--- src/rtl/light_pkg.sv ---
// Shared definitions for the lamp mode controller: mode encodings and the
// mode-to-indicator-LED mapping.
package light_pkg;

  typedef enum logic [1:0] {
    MODE_OFF  = 2'd0,
    MODE_LOW  = 2'd1,
    MODE_MID  = 2'd2,
    MODE_HIGH = 2'd3
  } light_mode_t;

  localparam logic [3:0] LED_OFF  = 4'b0001;
  localparam logic [3:0] LED_LOW  = 4'b0010;
  localparam logic [3:0] LED_MID  = 4'b0100;
  localparam logic [3:0] LED_HIGH = 4'b1000;

  function automatic logic [3:0] mode_to_led(input light_mode_t mode);
    logic [3:0] led;
    case (mode)
      MODE_OFF:  led = LED_OFF;
      MODE_LOW:  led = LED_LOW;
      MODE_MID:  led = LED_MID;
      default:   led = LED_HIGH;
    endcase
    return led;
  endfunction

endpackage

--- src/rtl/light_pwm.sv ---
// Free-running PWM generator. The duty is shadowed at counter 0 so a duty
// change only ever takes effect on a whole-period boundary.
module light_pwm #(
  parameter int PERIOD = 100,
  localparam int CW = (PERIOD <= 2) ? 1 : $clog2(PERIOD),
  localparam int DW = $clog2(PERIOD + 1)
) (
  input  logic          clk_i,
  input  logic          reset_i,
  input  logic [DW-1:0] duty_i,
  output logic          pwm_o
);

  logic [CW-1:0] cnt_q, cnt_d;
  logic [DW-1:0] duty_q, duty_eff;
  logic [DW-1:0] cnt_ext;
  logic          pwm_q, pwm_d;

  // At counter 0 the new duty is already used for the compare, so the
  // first cycle of a period belongs to the newly loaded duty.
  always_comb begin
    duty_eff = (cnt_q == '0) ? duty_i : duty_q;
    cnt_ext  = DW'(cnt_q);
    cnt_d    = (cnt_q == CW'(PERIOD - 1)) ? '0 : cnt_q + 1'b1;
    pwm_d    = (cnt_ext < duty_eff);
  end

  always_ff @(posedge clk_i or posedge reset_i) begin
    if (reset_i) begin
      cnt_q  <= '0;
      duty_q <= '0;
      pwm_q  <= 1'b0;
    end else begin
      cnt_q  <= cnt_d;
      duty_q <= duty_eff;
      pwm_q  <= pwm_d;
    end
  end

  assign pwm_o = pwm_q;

endmodule

--- src/rtl/light_mode_controller.sv ---
// Lamp brightness mode sequencer (OFF->LOW->MID->HIGH->OFF) driving a PWM lamp.
// Define LIGHT_AUTO_OFF_EN to build the idle auto-off timer.
//
// state     | meaning
// MODE_OFF  | lamp dark, idle timer held at 0
// MODE_LOW  | lamp at DUTY_LOW
// MODE_MID  | lamp at DUTY_MID
// MODE_HIGH | lamp at DUTY_HIGH
module light_mode_controller
  import light_pkg::*;
#(
  parameter int PWM_PERIOD      = 100,
  parameter int DUTY_LOW        = 25,
  parameter int DUTY_MID        = 50,
  parameter int DUTY_HIGH       = 100,
  parameter int AUTO_OFF_CYCLES = 1000
) (
  input  logic       i_clk,
  input  logic       i_reset,
  input  logic       i_btn_next,
  input  logic       i_btn_off,
  output logic       o_light,
  output logic [1:0] o_mode,
  output logic [3:0] o_mode_led,
  output logic       o_timeout
);

  localparam int DW = $clog2(PWM_PERIOD + 1);

  light_mode_t   mode_q, mode_d;
  logic [DW-1:0] duty_target;
  logic          timeout_w;

  always_ff @(posedge i_clk or posedge i_reset) begin
    if (i_reset) mode_q <= MODE_OFF;
    else         mode_q <= mode_d;
  end

  always_comb begin
    mode_d = mode_q;
    if (i_btn_off)       mode_d = MODE_OFF;
    else if (i_btn_next) mode_d = light_mode_t'(mode_q + 2'd1);
    else if (timeout_w)  mode_d = MODE_OFF;
  end

  always_comb begin
    o_mode     = mode_q;
    o_mode_led = mode_to_led(mode_q);
    case (mode_q)
      MODE_OFF:  duty_target = '0;
      MODE_LOW:  duty_target = DW'(DUTY_LOW);
      MODE_MID:  duty_target = DW'(DUTY_MID);
      default:   duty_target = DW'(DUTY_HIGH);
    endcase
  end

`ifdef LIGHT_AUTO_OFF_EN
  localparam int TW = (AUTO_OFF_CYCLES <= 2) ? 1 : $clog2(AUTO_OFF_CYCLES);

  logic [TW-1:0] idle_q, idle_d;
  logic          idle_tc;

  // Buttons beat the terminal count: they clear the timer and suppress the pulse.
  always_comb begin
    idle_tc   = (idle_q == TW'(AUTO_OFF_CYCLES - 1));
    timeout_w = idle_tc && (mode_q != MODE_OFF) && !i_btn_next && !i_btn_off;
    if (i_btn_next || i_btn_off || (mode_q == MODE_OFF) || idle_tc) idle_d = '0;
    else                                                             idle_d = idle_q + 1'b1;
  end

  always_ff @(posedge i_clk or posedge i_reset) begin
    if (i_reset) idle_q <= '0;
    else         idle_q <= idle_d;
  end
`else
  logic unused_auto_off;
  assign unused_auto_off = ^AUTO_OFF_CYCLES;
  assign timeout_w       = 1'b0;
`endif

  assign o_timeout = timeout_w;

  light_pwm #(
    .PERIOD(PWM_PERIOD)
  ) u_pwm (
    .clk_i   (i_clk),
    .reset_i (i_reset),
    .duty_i  (duty_target),
    .pwm_o   (o_light)
  );

endmodule

--- config.mk ---
export PLATFORM = asap7
export DESIGN_NAME = light_mode_controller
export DESIGN_NICKNAME = d
export VERILOG_FILES = /design/src/rtl/light_pkg.sv /design/src/rtl/light_pwm.sv /design/src/rtl/light_mode_controller.sv
export SDC_FILE = /design/constraint.sdc
export NUM_CORES = 1
export LEC_CHECK = 0
export ABC_AREA = 0
export BUFFER_PORTS_ARGS = -buffer_cell BUFx4_ASAP7_75t_R
export CORE_MARGIN = 2
export CORE_UTILIZATION = 51
export CORNER = TC
export DETAILED_ROUTE_END_ITERATION = 12
export GPL_TIMING_DRIVEN = 0
export HOLD_SLACK_MARGIN = 3.0
export PLACE_DENSITY = 0.75
export SETUP_SLACK_MARGIN = 2.0
export SYNTH_ARGS = -nofsm -noshare
export SYNTH_HDL_FRONTEND = slang
export SYNTH_SLANG_ARGS = --single-unit
--- constraint.sdc ---
# times in ps, capacitances in fF
create_clock -name i_clk -period 240 [get_ports i_clk]
set_input_delay 48 -clock i_clk [delete_from_list [all_inputs] [get_ports i_clk]]
set_output_delay 48 -clock i_clk [all_outputs]
set_load 5 [all_outputs]
--- asap7_excerpts/config.mk ---
# From asap7/config.mk (excerpt)
# A value set with ?= is a default, which the design's own settings replace.
export DONT_USE_CELLS          = *x1p*_ASAP7* *xp*_ASAP7*
export DONT_USE_CELLS          += SDF* ICG*
export IO_PLACER_H             ?= M4
export IO_PLACER_V             ?= M5
export PLACE_DENSITY ?= 0.60
export MIN_ROUTING_LAYER       ?= M2
export MIN_CLK_ROUTING_LAYER   ?= M4
export MAX_ROUTING_LAYER       ?= M7
--- asap7_excerpts/tech.lef ---
# From asap7/lef/asap7_tech_1x_201209.lef (excerpt)
LAYER M1
  TYPE ROUTING ;
  DIRECTION VERTICAL ;
  PITCH 0.036 ;
  WIDTH 0.018 ;
END M1
LAYER M2
  TYPE ROUTING ;
  DIRECTION HORIZONTAL ;
  WIDTH 0.018 ;
  PITCH 0.045 0.036 ;
END M2
LAYER M3
  TYPE ROUTING ;
  DIRECTION VERTICAL ;
  PITCH 0.036 ;
  WIDTH 0.018 ;
END M3
LAYER M4
  TYPE ROUTING ;
  DIRECTION HORIZONTAL ;
  PITCH 0.048 ;
  WIDTH 0.024 ;
END M4
LAYER M5
  TYPE ROUTING ;
  DIRECTION VERTICAL ;
  PITCH 0.048 ;
  WIDTH 0.024 ;
END M5
LAYER M6
  TYPE ROUTING ;
  DIRECTION HORIZONTAL ;
  PITCH 0.064 ;
  WIDTH 0.032 ;
END M6
LAYER M7
  TYPE ROUTING ;
  DIRECTION VERTICAL ;
  PITCH 0.064 ;
  WIDTH 0.032 ;
  TYPE ROUTING ;
  DIRECTION VERTICAL ;
END M7
# From asap7/lef/asap7sc7p5t_28_R_1x_220121a.lef (excerpt)
SITE asap7sc7p5t
  CLASS CORE ;
  SIZE 0.054 BY 0.270 ;
END asap7sc7p5t
--- asap7_excerpts/setRC.tcl ---
# From asap7/setRC.tcl (excerpt)
# Resistance in kohm and capacitance in fF, per um of wire. Final timing uses extracted values instead.
set_layer_rc -layer M2 -resistance 4.62311E-02 -capacitance 1.84542E-01
set_layer_rc -layer M3 -resistance 3.63251E-02 -capacitance 1.53955E-01
set_layer_rc -layer M4 -resistance 2.03083E-02 -capacitance 1.89434E-01
set_layer_rc -layer M5 -resistance 1.93005E-02 -capacitance 1.71593E-01
set_layer_rc -layer M6 -resistance 1.18619E-02 -capacitance 1.76146E-01
set_layer_rc -layer M7 -resistance 1.25311E-02 -capacitance 1.47030E-01
set_wire_rc -signal -resistance 3.23151E-02 -capacitance 1.73323E-01
set_wire_rc -clock -resistance 5.13971E-02 -capacitance 1.44549E-01
--- asap7_excerpts/cells.lib ---
/* Parts of the Liberty data used for synthesis and timing (excerpt, values as in the source). It
   holds, for a selection of cell families, the type with the most instances after synthesis of the
   first run. It also covers part of the worst setup path after layout of the first run. Some of
   that path's arcs have their delay table, with only the index points near the path's slews and
   loads. Of an arc's conditions, only those that set its delay on the path are kept. The other
   tables are samples, cut to their first index points. All files have the units and conditions of
   the first. Everything else is left out. */
/* asap7/lib/NLDM/asap7sc7p5t_AO_RVT_TT_nldm_211120.lib.gz */
library (asap7sc7p5t_AO_RVT_TT_nldm_211120) {
  delay_model : table_lookup;
  capacitive_load_unit (1,ff);
  leakage_power_unit : "1pW";
  time_unit : "1ps";
  voltage_unit : "1V";
  input_threshold_pct_fall : 50;
  input_threshold_pct_rise : 50;
  nom_temperature : 25;
  nom_voltage : 0.7;
  output_threshold_pct_fall : 50;
  output_threshold_pct_rise : 50;
  slew_lower_threshold_pct_fall : 10;
  slew_lower_threshold_pct_rise : 10;
  slew_upper_threshold_pct_fall : 90;
  slew_upper_threshold_pct_rise : 90;
  operating_conditions (PVT_0P7V_25C) {
    process : 1;
    temperature : 25;
    voltage : 0.7;
  }
  lu_table_template (delay_template_7x7_x1) {
    variable_1 : input_net_transition;
    variable_2 : total_output_net_capacitance;
  }
  power_lut_template (power_template_7x7_x1) {
    variable_1 : input_transition_time;
    variable_2 : total_output_net_capacitance;
  }
  cell (AO21x2_ASAP7_75t_R) {
    area : 0.10206;
    pin (Y) {
      direction : output;
      function : "(A1 * A2) + (B)";
      timing () {
        related_pin : "B";
        timing_sense : positive_unate;
        timing_type : combinational;
        when : "(!A1 * A2)";
        cell_rise (delay_template_7x7_x1) {
          index_1 ("10, 20, 40");
          index_2 ("1.44, 2.88, 5.76");
          values ( \
            "17.4474, 20.7418, 26.7015", \
            "20.6927, 23.9607, 29.9539", \
            "25.7721, 29.0122, 35.1681" \
          );
        }
      }
    }
    pin (A1) {
      direction : input;
      capacitance : 0.556339;
      rise_capacitance : 0.556339;
      fall_capacitance : 0.548766;
    }
    pin (A2) {
      direction : input;
      capacitance : 0.5718;
      rise_capacitance : 0.5718;
      fall_capacitance : 0.571398;
    }
    pin (B) {
      direction : input;
      capacitance : 0.572446;
      rise_capacitance : 0.565206;
      fall_capacitance : 0.572446;
    }
  }
  cell (AO22x2_ASAP7_75t_R) {
    area : 0.1458;
    pin (Y) {
      direction : output;
      function : "(A1 * A2) + (B1 * B2)";
      timing () {
        related_pin : "B1";
        timing_sense : positive_unate;
        timing_type : combinational;
        when : "(!A1 * A2 * B2)";
        cell_fall (delay_template_7x7_x1) {
          index_1 ("5, 10, 20");
          index_2 ("1.44, 2.88");
          values ( \
            "26.075, 29.6046", \
            "27.6212, 31.1223", \
            "30.5679, 34.0833" \
          );
        }
      }
    }
    pin (A1) {
      direction : input;
      capacitance : 0.510194;
      rise_capacitance : 0.510194;
      fall_capacitance : 0.509148;
    }
    pin (A2) {
      direction : input;
      capacitance : 0.558678;
      rise_capacitance : 0.552116;
      fall_capacitance : 0.558678;
    }
    pin (B1) {
      direction : input;
      capacitance : 0.546109;
      rise_capacitance : 0.546109;
      fall_capacitance : 0.537744;
    }
    pin (B2) {
      direction : input;
      capacitance : 0.584891;
      rise_capacitance : 0.584861;
      fall_capacitance : 0.584891;
    }
  }
  cell (AOI21x1_ASAP7_75t_R) {
    area : 0.11664;
    leakage_power () {
      value : 126.959;
    }
    pin (Y) {
      direction : output;
      function : "(!A1 * !B) + (!A2 * !B)";
      internal_power () {
        related_pin : "B";
        when : "(!A1 * !A2)";
        rise_power (power_template_7x7_x1) {
          index_1 ("5, 10");
          index_2 ("0.36, 0.72");
          values ( \
            "0.253657, 0.257604", \
            "0.247912, 0.252821" \
          );
        }
      }
    }
    pin (A1) {
      direction : input;
      capacitance : 1.11252;
      rise_capacitance : 1.09883;
      fall_capacitance : 1.11252;
    }
    pin (A2) {
      direction : input;
      capacitance : 0.963289;
      rise_capacitance : 0.963289;
      fall_capacitance : 0.962465;
    }
    pin (B) {
      direction : input;
      capacitance : 1.13437;
      rise_capacitance : 1.13437;
      fall_capacitance : 1.1324;
    }
  }
}
/* asap7/lib/NLDM/asap7sc7p5t_INVBUF_RVT_TT_nldm_220122.lib.gz */
library (asap7sc7p5t_INVBUF_RVT_TT_nldm_211120) {
  lu_table_template (delay_template_7x7_x1) {
    variable_1 : input_net_transition;
    variable_2 : total_output_net_capacitance;
  }
  cell (BUFx6f_ASAP7_75t_R) {
    area : 0.1458;
    pin (Y) {
      direction : output;
      function : "A";
      timing () {
        related_pin : "A";
        timing_sense : positive_unate;
        timing_type : combinational;
        cell_rise (delay_template_7x7_x1) {
          index_1 ("20, 40");
          index_2 ("2.88, 5.76");
          values ( \
            "19.7255, 22.1322", \
            "24.7103, 27.1907" \
          );
        }
      }
    }
    pin (A) {
      direction : input;
      capacitance : 1.20287;
      rise_capacitance : 1.20169;
      fall_capacitance : 1.20287;
    }
  }
  cell (INVx1_ASAP7_75t_R) {
    area : 0.04374;
    leakage_power () {
      value : 51.1588;
    }
    pin (Y) {
      direction : output;
      function : "!A";
    }
    pin (A) {
      direction : input;
      capacitance : 0.619928;
      rise_capacitance : 0.619928;
      fall_capacitance : 0.619647;
    }
  }
}
/* asap7/lib/NLDM/asap7sc7p5t_SEQ_RVT_TT_nldm_220123.lib */
library (asap7sc7p5t_SEQ_RVT_TT_nldm_220123) {
  lu_table_template (delay_template_7x7) {
    variable_1 : input_net_transition;
    variable_2 : total_output_net_capacitance;
  }
  power_lut_template (passive_power_template_7x1) {
    variable_1 : input_transition_time;
  }
  cell (DFFASRHQNx1_ASAP7_75t_R) {
    area : 0.37908;
    leakage_power () {
      value : 288.555;
    }
    pin (QN) {
      direction : output;
      function : "IQN";
      timing () {
        related_pin : "CLK";
        timing_sense : non_unate;
        timing_type : rising_edge;
        cell_rise (delay_template_7x7) {
          index_1 ("20, 40");
          index_2 ("0.72, 1.44");
          values ( \
            "56.3661, 61.5683", \
            "61.9452, 67.1315" \
          );
        }
      }
    }
    pin (CLK) {
      direction : input;
      capacitance : 0.462899;
      rise_capacitance : 0.462899;
      fall_capacitance : 0.461096;
      internal_power () {
        when : "(!D * !RESETN * !SETN * !QN)";
        rise_power (passive_power_template_7x1) {
          index_1 ("5, 10");
          values ( \
            "0.267014, 0.264108" \
          );
        }
      }
    }
    pin (D) {
      direction : input;
      capacitance : 0.561679;
      rise_capacitance : 0.561679;
      fall_capacitance : 0.558755;
    }
    pin (RESETN) {
      direction : input;
      capacitance : 0.73979;
      rise_capacitance : 0.73979;
      fall_capacitance : 0.737324;
    }
    pin (SETN) {
      direction : input;
      capacitance : 1.07945;
      rise_capacitance : 1.07724;
      fall_capacitance : 1.07945;
    }
    ff (IQN,IQNN) {
      clear : "!SETN";
      clocked_on : "CLK";
      next_state : "!D";
      preset : "!RESETN";
    }
  }
}
/* asap7/lib/NLDM/asap7sc7p5t_SIMPLE_RVT_TT_nldm_211120.lib.gz */
library (asap7sc7p5t_SIMPLE_RVT_TT_nldm_211120) {
  lu_table_template (delay_template_7x7_x1) {
    variable_1 : input_net_transition;
    variable_2 : total_output_net_capacitance;
  }
  cell (AND3x1_ASAP7_75t_R) {
    area : 0.08748;
    leakage_power () {
      value : 100.76;
    }
    pin (Y) {
      direction : output;
      function : "(A * B * C)";
      timing () {
        related_pin : "C";
        timing_sense : positive_unate;
        timing_type : combinational;
        cell_rise (delay_template_7x7_x1) {
          index_1 ("10, 20, 40");
          index_2 ("1.44, 2.88");
          values ( \
            "28.0267, 34.4878", \
            "29.7683, 36.2138", \
            "32.7618, 39.3041" \
          );
        }
      }
    }
    pin (A) {
      direction : input;
      capacitance : 0.589755;
      rise_capacitance : 0.589102;
      fall_capacitance : 0.589755;
    }
    pin (B) {
      direction : input;
      capacitance : 0.553015;
      rise_capacitance : 0.553015;
      fall_capacitance : 0.541101;
    }
    pin (C) {
      direction : input;
      capacitance : 0.55229;
      rise_capacitance : 0.55229;
      fall_capacitance : 0.539277;
    }
  }
  cell (OR3x1_ASAP7_75t_R) {
    area : 0.08748;
    leakage_power () {
      value : 98.7865;
    }
    pin (Y) {
      direction : output;
      function : "(A) + (B) + (C)";
      timing () {
        related_pin : "A";
        timing_sense : positive_unate;
        timing_type : combinational;
        cell_fall (delay_template_7x7_x1) {
          index_1 ("5, 10");
          index_2 ("0.72, 1.44");
          values ( \
            "25.7458, 29.3404", \
            "26.7856, 30.3813" \
          );
        }
      }
    }
    pin (A) {
      direction : input;
      capacitance : 0.591509;
      rise_capacitance : 0.591509;
      fall_capacitance : 0.589412;
    }
    pin (B) {
      direction : input;
      capacitance : 0.553062;
      rise_capacitance : 0.541743;
      fall_capacitance : 0.553062;
    }
    pin (C) {
      direction : input;
      capacitance : 0.553348;
      rise_capacitance : 0.540973;
      fall_capacitance : 0.553348;
    }
  }
  cell (XNOR2x2_ASAP7_75t_R) {
    area : 0.16038;
    pin (Y) {
      direction : output;
      function : "(A * B) + (!A * !B)";
      timing () {
        related_pin : "B";
        timing_sense : negative_unate;
        timing_type : combinational;
        when : "!A";
        cell_fall (delay_template_7x7_x1) {
          index_1 ("10, 20");
          index_2 ("1.44, 2.88, 5.76");
          values ( \
            "35.6131, 39.2336, 45.1802", \
            "38.2382, 41.883, 47.8217" \
          );
        }
      }
    }
    pin (A) {
      direction : input;
      capacitance : 0.972655;
      rise_capacitance : 0.968393;
      fall_capacitance : 0.972655;
    }
    pin (B) {
      direction : input;
      capacitance : 0.940348;
      rise_capacitance : 0.940348;
      fall_capacitance : 0.83577;
    }
  }
}
# Cells and area after synthesis of the first run, for the excerpt's cell types
# synth_cells_by_type
cell	n	area_um2
DFFASRHQNx1	17	6.444
INVx1	12	0.525
AND3x1	6	0.525
AOI21x1	5	0.583
OR3x1	5	0.437
XNOR2x2	2	0.321
BUFx6f	2	0.292
AO21x2	2	0.204
AO22x2	1	0.146
other types (21)	34	3.864
total	86	13.341

# Worst setup path after layout of the first run, arc by arc
# With extracted wires. A load is pins plus wire; the timer also models wire resistance, so a delay can differ from the table's value at that load.
# layout_path_start
kind	reg2reg
launch_clock_arrival_ps	43.8
# layout_arcs
cell	pins	edge_in_out	wire_delay_in_ps	input_slew_ps	fanout	load_fF	arc_delay_ps
DFFASRHQNx1	CLK to QN	rise to rise	0.0	29.6	1	1.26	62.9
BUFx6f	A to Y	rise to rise	0.1	24.3	4	2.92	20.8
AND4x2	D to Y	rise to rise	0.3	9.0	6	5.22	47.3
AND3x1	C to Y	rise to rise	0.6	34.6	2	1.45	31.9
AO21x2	B to Y	rise to rise	0.2	19.6	2	1.74	21.2
XNOR2x2	B to Y	rise to fall	0.1	13.9	1	0.72	34.8
OR3x1	A to Y	fall to fall	0.1	9.4	1	0.72	26.6
AO22x2	B1 to Y	fall to fall	0.1	11.7	1	0.76	26.5
# layout_capture
arrival_time_ps	317.3
required_ps	284.2
setup_slack_ps	-33.0

==> reports/metrics.cfg, run 1 <==
[power]
combPwrFrac_pct=22.5
irDropWorstVdd_mv=4.22
total_power_mw=0.157
p_int_mw=0.108
seq_power_share_pct=40.8
p_clk_share_pct=36.6
power_leakage_nw=16.9
switching_share_pct=30.8
switching_power_mw=0.0484
power_density_nw_per_um2=8460

[global_routing]
grt-ovfl-total=0
grt_pass1_vias=829
grt_max_degree=18
grt_pass1_wl_um=370
grt.total_usage_pct=3.47

[critical_path]
crit_type=flip-flop to flip-flop
worstPathMaxFanout=6
crit_path_end_kind=flip-flop
crit_required_ps=284
startpoint_type=flip-flop
arrival_ps=317

[finish]
layout-drive-gt1-share_pct=46.0
finalNetCount=142
area_growth_pct=39.0
n_antenna_cell=0

[logic_synthesis]
avgSynthCellArea_um2=0.155
yosys_warnings=1
syn_area_um2=13.3
netlist-cell-type-count=30
synth_cells=86
synth_seq_area_share_pct=48.3
ys_ff_latch=17

[placed_design]
dp_hpwl_um=169
numPortBuffers=10
place_congestion=0.501

[sta]
tightest_slew_ps=141
finalHoldViolations=0
fmax_mhz=3660
maxSlewHeadroom_pct=56.0
fin_ws_ps=-33.0
slew_violations=0
setup_viol=4
setup_tns_ps=-41.8
fin_hold_ws_ps=11.4
post-route-period-util_pct=114
clock_skew_ps=4.76
min_period_ps=273
rsz0062_at_grt=yes

[route]
drt_iter0_markers=36
vias=975
drc=0
postRouteAntennaNets=0
wire_per_inst_um=1.53
vias_per_cell=5.64
routed_wl_um=265
drt_first_pass_iters=2

[run_status]
violations=negative setup slack
status=finished with violations

[floorplanning]
io_pins=12
start_util_pct=54.7
dieArea_um2=83.1
die_w_um=9.11
fp.coreArea_um2=24.4
die_y_um=9.11
rows=18

[cts]
numCtsBuffers=3
clock_sinks=17
cts_tree=done
ctsLongestPathBuffers=2
clock_latency_ps=45
holdBufCountCts=0
htreeDepth=1
cts_root_buf=BUFx2
clk_pin_slew_worst_paths_ps=32

[min_path]
hp-class=input port to flip-flop

[flow_run]
max_cap_viol_count=0

## metrics by stage
| step | setup slack [ps] | utilization, % | cell area (um2) | instances |
|---|---|---|---|---|
| 6_report | -33.0 | 76.0 | 18.5 | 173 |
| 5_1_grt | -38.6 | 76.0 | 18.5 | 173 |
| 4_1_cts | -41.0 | 71.7 | 17.5 | 161 |
| 3_5_place_dp | -43.2 | 66.0 | 16.1 | 148 |
| 3_3_place_gp | -41.3 | 66.0 | 16.1 | 148 |
| 2_1_floorplan | -31.5 | - | 14.0 | 102 |
## worst max-delay path, cell delays in order, from the launching register on
cell	delay (ps)
DFFASRHQNx1	63
BUFx6f	21
AND4x2	47
AND3x1	32
AO21x2	21
XNOR2x2	35
OR3x1	27
AO22x2	26
## area by class of cell
class / count / area (um2)
fill: 116 / 5.86
inverter: 12 / 0.539
tap: 36 / 1.05
clock buffer: 4 / 0.423
multi-input combinational: 52 / 5.98
tie: 18 / 0.787
timing repair buffer: 32 / 3.11
sequential: 17 / 6.44
buffer: 2 / 0.219
## per-layer routing
metal | global-route usage (%) | up-vias | routed length [um]
M4 | 1.52 | 10 | 24
M5 | 1.03 | 0 | 11
M3 | 7.36 | 56 | 144
M7 | 0 | - | 0
M6 | 0 | 0 | 0
M2 | 6.88 | 539 | 85
M1 | - | 370 | -
## layout by cell type, fill, tap and decap left out, types with 4 or more instances in the layout
cell / Yosys / final
OR3x1: 5 / 5
AND3x1: 6 / 6
BUFx4: 0 / 5
INVx1: 12 / 11
AOI21x1: 5 / 5
AO21x1: 4 / 4
DFFASRHQNx1: 17 / 17
BUFx3: 0 / 22
AND2x2: 5 / 4
BUFx2: 1 / 4
BUFx6f: 2 / 4
XOR2x2: 4 / 4
TIEHIx1: 1 / 17
## worst paths after layout
check,startpoint,to,slack (ps),cells after the start
setup / recovery,u_pwm.cnt_ext[6]$_DFF_PP0_,u_pwm.pwm_o$_DFF_PP0_,-33,7
hold / removal,i_btn_off,o_mode[1]$_DFFE_PP0P_,11,2
setup reg to reg,u_pwm.cnt_ext[6]$_DFF_PP0_,u_pwm.pwm_o$_DFF_PP0_,-33,7
hold reg to reg,u_pwm.duty_q[4]$_DFF_PP0_,u_pwm.duty_q[4]$_DFF_PP0_,59,1
max in group asynchronous,i_reset,u_pwm.duty_q[6]$_DFF_PP0_,172,2
min in group asynchronous,i_reset,o_mode[1]$_DFFE_PP0P_,39,2
## power by group through the flow
stage / Sequential [mW] / Clock, mW / Combinational (mW)
2_1_floorplan: 0.0658 / 0 / 0.0215
3_3_place_gp: 0.0661 / 0 / 0.0298
3_5_place_dp: 0.0662 / 0 / 0.0301
4_1_cts: 0.0640 / 0.0576 / 0.0349
5_1_grt: 0.0643 / 0.0595 / 0.0368
6_report: 0.0640 / 0.0574 / 0.0353
## synthesized netlist by cell type
| cell type | count | area share, % |
|---|---|---|
| DFFASRHQNx1 | 17 | 48 |
| INVx1 | 12 | 3.9 |
| AND3x1 | 6 | 3.9 |
| AND2x2 | 5 | 3.3 |
| AOI21x1 | 5 | 4.4 |
| OR3x1 | 5 | 3.3 |
| AO21x1 | 4 | 2.6 |
| XOR2x2 | 4 | 4.8 |
| AND4x2 | 2 | 1.7 |
| AO21x2 | 2 | 1.5 |
| BUFx6f | 2 | 2.2 |
| NOR2x1 | 2 | 1.3 |
| OAI21x1 | 2 | 1.7 |
| XNOR2x2 | 2 | 2.4 |
| AND3x2 | 1 | 0.77 |
| AO221x1 | 1 | 1.1 |
| AO22x1 | 1 | 0.98 |
| AO22x2 | 1 | 1.1 |
| BUFx2 | 1 | 0.55 |
| MAJx2 | 1 | 0.98 |
| NAND2x1 | 1 | 0.66 |
| NAND2x2 | 1 | 1.1 |
| OA211x2 | 1 | 0.87 |
| OA221x2 | 1 | 1.7 |
| OA22x2 | 1 | 1.1 |
| OR2x2 | 1 | 0.66 |
| OR5x2 | 1 | 0.98 |
| TIEHIx1 | 1 | 0.33 |
| TIELOx1 | 1 | 0.33 |
| XNOR2x1 | 1 | 1.3 |
## what timing repair did
action                     4_1_cts  5_1_grt
gates resized for setup          8        2
pin swaps                        4        2
setup buffers                    9       13
setup endpoints to repair        8        8
## sequential cells by signal (all words and copies together) (netlist names)
register       flops
u_pwm.duty_q       7
u_pwm.cnt_ext      7
u_pwm.pwm_o        1
o_mode             2
## kinds of logic after synthesis
logic type	share of synthesized area, %
flops	48.3
compound gates	17.2
fa+ha+maj	0.984
other cells	0.656
simple gates	17.7
xor+xnor	8.52
buf+inv	6.67
No activity file was read; power rests on OpenSTA's default activity.
==> run 2: changes to the inputs <==
--- a/config.mk
+++ b/config.mk
@@ -15,4 +15,5 @@
 export HOLD_SLACK_MARGIN = 3.0
 export PLACE_DENSITY = 0.75
+export REMOVE_ABC_BUFFERS = 1
 export SETUP_SLACK_MARGIN = 2.0
 export SYNTH_ARGS = -nofsm -noshare
--- a/constraint.sdc
+++ b/constraint.sdc
@@ -3,3 +3,3 @@
 set_input_delay 48 -clock i_clk [delete_from_list [all_inputs] [get_ports i_clk]]
 set_output_delay 48 -clock i_clk [all_outputs]
-set_load 5 [all_outputs]
+set_load 1 [all_outputs]
==> reports/metrics.cfg, run 2 (same netlist as run 1, synthesis figures left out) <==
[run_status]
status=finished with violations
violations=negative setup slack

[critical_path]
path_buf_inv=0
crit_chain=AND4x2 > AND4x2 > AO21x2 > XNOR2x1 > AO221x1 > AO22x2
worstReg2RegStart=u_pwm.cnt_ext[1]$_DFF_PP0_
worstSetupEndpoint=u_pwm.pwm_o$_DFF_PP0_
crit_required_ps=270
slowest_stage=DFFASRHQNx1
startpoint_type=flip-flop
path_depth=6
crit_type=flip-flop to flip-flop
cp_top_family=simple AND/OR/NAND/NOR gates
crit_path_start=u_pwm.cnt_ext[1]$_DFF_PP0_
arrival_ps=292
r2r_end=u_pwm.pwm_o$_DFF_PP0_
r2r_cells=6
rrSetupSlack_ps=-22
worstPathMaxFanout=6
crit_path_end_kind=flip-flop
cp_slowest_stage_delay_ps=67
worst_path_most_repeated_cell=AND4x2

[global_routing]
grt-ovfl-total=0
grt_pass1_wl_um=408
grt_pass1_vias=864
grt_max_degree=18
grt.total_usage_pct=3.93

[cts]
holdBufCountCts=0
cts_tree=done
clock_sinks=17
htreeDepth=1
clk_pin_slew_worst_paths_ps=29
cts_root_buf=BUFx2
ctsLongestPathBuffers=2
clock_latency_ps=44
numCtsBuffers=3

[finish]
final_area_um2=17.9
layout-drive-gt1-share_pct=44.3
n_antenna_cell=0
finalNetCount=136
area_growth_pct=33.9
layout_commonest_cell=BUFx3
seq_area_um2=6.44
final_cell_mix=18 x BUFx3, 17 x DFFASRHQNx1, 17 x TIEHIx1
multi_input_area_um2=6.04
fillers=107

[sta]
min_period_ps=262
maxSlewHeadroom_pct=56.2
rsz0062_at_grt=yes
setup_viol=2
fmax_mhz=3810
post-route-period-util_pct=109
clock_skew_ps=3.43
tightest_slew_ps=140
finalHoldViolations=0
fin_ws_ps=-22.1
slew_violations=0

[route]
drc=0
drt_iter0_markers=23
routed_wl_um=264
postRouteAntennaNets=0
wire_per_inst_um=1.58
vias=952
wl_m4_um=23
m2Wirelength_um=82
m3_length_um=142
vias_per_cell=5.70
drt_first_pass_iters=3

[power]
power_leakage_nw=15.3
irDropWorstVdd_mv=3.62
total_power_mw=0.137
power_density_nw_per_um2=7670

[min_path]
hp-class=input port to flip-flop

[placed_design]
place_congestion=0.478
post_dp_cell_area_um2=15.7
dp_hpwl_um=171
numPortBuffers=10

[floorplanning]
dieArea_um2=83.1
start_util_pct=54.7
rows=18
io_pins=12
fp.coreArea_um2=24.4
die_y_um=9.11
die_w_um=9.11

[flow_run]
max_cap_viol_count=0

[run 2: cell types whose count changed in the layout (fill, tap and decap cells not counted), sizes merged]
| cell | previous run | this run |
|---|---|---|
| BUF | 38 | 32 |
[run 2: stage by stage]
stage,setup TNS (ps),util (%),setup slack (ps),hold slack (ps),cells
3_5_place_dp,-54.6,64.5,-50.9,61.0,145
5_1_grt,-31.7,73.2,-23.2,13.0,167
2_1_floorplan,-34.2,-,-34.2,42.6,99
4_1_cts,-17.2,70.9,-17.2,14.0,162
6_report,-24.9,73.2,-22.1,14.3,167
3_3_place_gp,-49.7,64.5,-48.0,59.5,145
[run 2: how the worst min path moves through the flow]
| stage | slack [ps] | cells after the start | endpoint | startpoint |
|---|---|---|---|---|
| detailed placement | 61 | 1 | u_pwm.duty_q[4]$_DFF_PP0_ | u_pwm.duty_q[4]$_DFF_PP0_ |
| global route | 13 | 2 | o_mode[1]$_DFFE_PP0P_ | i_btn_off |
| floorplan | 43 | 1 | o_mode[1]$_DFFE_PP0P_ | i_btn_off |
| finish | 14 | 2 | o_mode[1]$_DFFE_PP0P_ | i_btn_off |
| global placement | 59 | 1 | u_pwm.duty_q[4]$_DFF_PP0_ | u_pwm.duty_q[4]$_DFF_PP0_ |
| CTS | 14 | 2 | o_mode[1]$_DFFE_PP0P_ | i_btn_off |
[run 2: routing by layer]
layer / GRT usage [%] / vias to the layer above / share of wire [%]
M2: 7.65 / 530 / 31
M7: 0 / - / 0
M4: 1.37 / 13 / 8.7
M1: - / 357 / -
M3: 8.66 / 52 / 54
M6: 0 / 0 / 0
M5: 1.28 / 0 / 5.7
[run 2: timing repair]
| action | 4_1_cts | 5_1_grt |
|---|---|---|
| setup buffers | 13 | 6 |
| gates resized for setup | 5 | 4 |
| endpoints found under the setup margin | 5 | 5 |
| pin swaps | 6 | 4 |
| cloned | 0 | 0 |
[run 2: final cells by class]
type / instances / area share [%]
Clock buffer: 4 / 1.63
Sequential cell: 17 / 36.1
Inverter: 12 / 3.18
Timing Repair Buffer: 28 / 15.0
Tie cell: 18 / 4.41
Tap cell: 36 / 5.88
Multi-Input combinational cell: 52 / 33.8
[run 2: report_power, final]
| group | internal [mW] | switching, mW |
|---|---|---|
| sequential | 0.0617 | 0.00225 |
| clock | 0.0170 | 0.0259 |
| combinational | 0.0164 | 0.0137 |
==> run 3: changes to the inputs <==
CORE_UTILIZATION = 35   (was 51)
PLACE_DENSITY = unset   (was 0.75)
==> reports/metrics.cfg, run 3 (same netlist as run 1, synthesis figures left out) <==
[placed_design]
dp_cells=153
pre_cts_ws_ps=-48.8
dp_hpwl_um=170
place_congestion=0.477
numPortBuffers=10
post_dp_cell_area_um2=16.0

[power]
irDropWorstVdd_mv=2.37
total_power_mw=0.138
power_density_nw_per_um2=7600
power_leakage_nw=15.2

[sta]
setup_tns_ps=-19.5
slew_violations=0
rsz0062_at_grt=yes
fmax_mhz=3850
tightest_slew_ps=144
fin_hold_ws_ps=14.0
clock_skew_ps=2.94
fin_ws_ps=-19.5
setup_viol=1
maxSlewHeadroom_pct=54.9
min_period_ps=260
post-route-period-util_pct=108
finalHoldViolations=0

[cts]
clk_pin_slew_worst_paths_ps=28
htreeDepth=1
numCtsBuffers=3
cts_root_buf=BUFx2
cts_tree=done
clock_sinks=17
clock_latency_ps=44
ctsLongestPathBuffers=2

[finish]
stdcell_count=175
n_antenna_cell=0
multi_input_area_um2=6.04
area_growth_pct=35.7
seq_area_um2=6.44
finalNetCount=136
layout_commonest_cell=BUFx3
final_cell_mix=18 x BUFx3, 17 x DFFASRHQNx1, 17 x TIEHIx1
layout-drive-gt1-share_pct=43.5
fin_util_pct=50.0
final_area_um2=18.1
fillers=190

[route]
drt_iter0_markers=29
routed_wl_um=247
drt_first_pass_iters=2
wire_per_inst_um=1.41
drc=0
postRouteAntennaNets=0
vias=916
vias_per_cell=5.23

[floorplanning]
fp.coreArea_um2=36.2
dieArea_um2=103
start_util_pct=36.8
rows=22
die_w_um=10.2
die_y_um=10.2
io_pins=12

[global_routing]
grt.total_usage_pct=3.02
grt-ovfl-total=0
grt_pass1_wl_um=399
grt_pass1_vias=879
grt_max_degree=18

[run_status]
violations=negative setup slack
status=finished with violations

[critical_path]
crit_type=flip-flop to flip-flop
crit_required_ps=281
startpoint_type=flip-flop
crit_path_end_kind=flip-flop
arrival_ps=301
worstPathMaxFanout=6

[flow_run]
max_cap_viol_count=0

[min_path]
hp-class=input port to flip-flop

==> run 3: worst paths after layout <==
path	startpoint	to	slack, ps	cells after the start
hold reg to reg	u_pwm.duty_q[4]$_DFF_PP0_	u_pwm.duty_q[4]$_DFF_PP0_	60	1
min in group asynchronous	i_reset	u_pwm.cnt_ext[1]$_DFF_PP0_	41	2
setup / recovery	u_pwm.cnt_ext[1]$_DFF_PP0_	u_pwm.pwm_o$_DFF_PP0_	-20	6
max in group asynchronous	i_reset	u_pwm.duty_q[3]$_DFF_PP0_	171	2
setup reg to reg	u_pwm.cnt_ext[1]$_DFF_PP0_	u_pwm.pwm_o$_DFF_PP0_	-20	6
hold / removal	i_btn_off	o_mode[1]$_DFFE_PP0P_	14	2
==> run 3: repair_timing <==
| item | in CTS | in global routing |
|---|---|---|
| setup buffers | 15 | 3 |
| endpoints found under the setup margin | 6 | 4 |
| resized for setup | 6 | 3 |
| hold buffers | 0 | 0 |
| pin swaps | 6 | 2 |
==> run 3: cell type report <==
type / count / area share, %
tap: 44 / 7.09
sequential: 17 / 35.6
clock buffer: 4 / 1.61
tie: 18 / 4.35
inverter: 12 / 2.98
timing repair buffer: 28 / 15.1
multi-input combinational: 52 / 33.3
==> run 3: critical path: stages (launching register included) <==
cell         delay [ps]
DFFASRHQNx1          65
AND4x2               49
AND3x1               33
AO21x2               22
XNOR2x2              35
OR3x1                26
AO22x2               25
==> run 3: where the power goes <==
part           internal [mW]  switching (mW)  total, mW
clock                 0.0170          0.0251     0.0421
combinational         0.0178          0.0137     0.0315
sequential            0.0617         0.00232     0.0640
total                 0.0965          0.0412      0.138
==> run 3: metal layers <==
layer	track usage [%]	wire [um]	vias up
M1	-	-	357
M2	6.53	91	511
M3	5.80	128	39
M4	1.28	15	9
M5	1.15	11	0
M6	0	0	0
M7	0	0	-
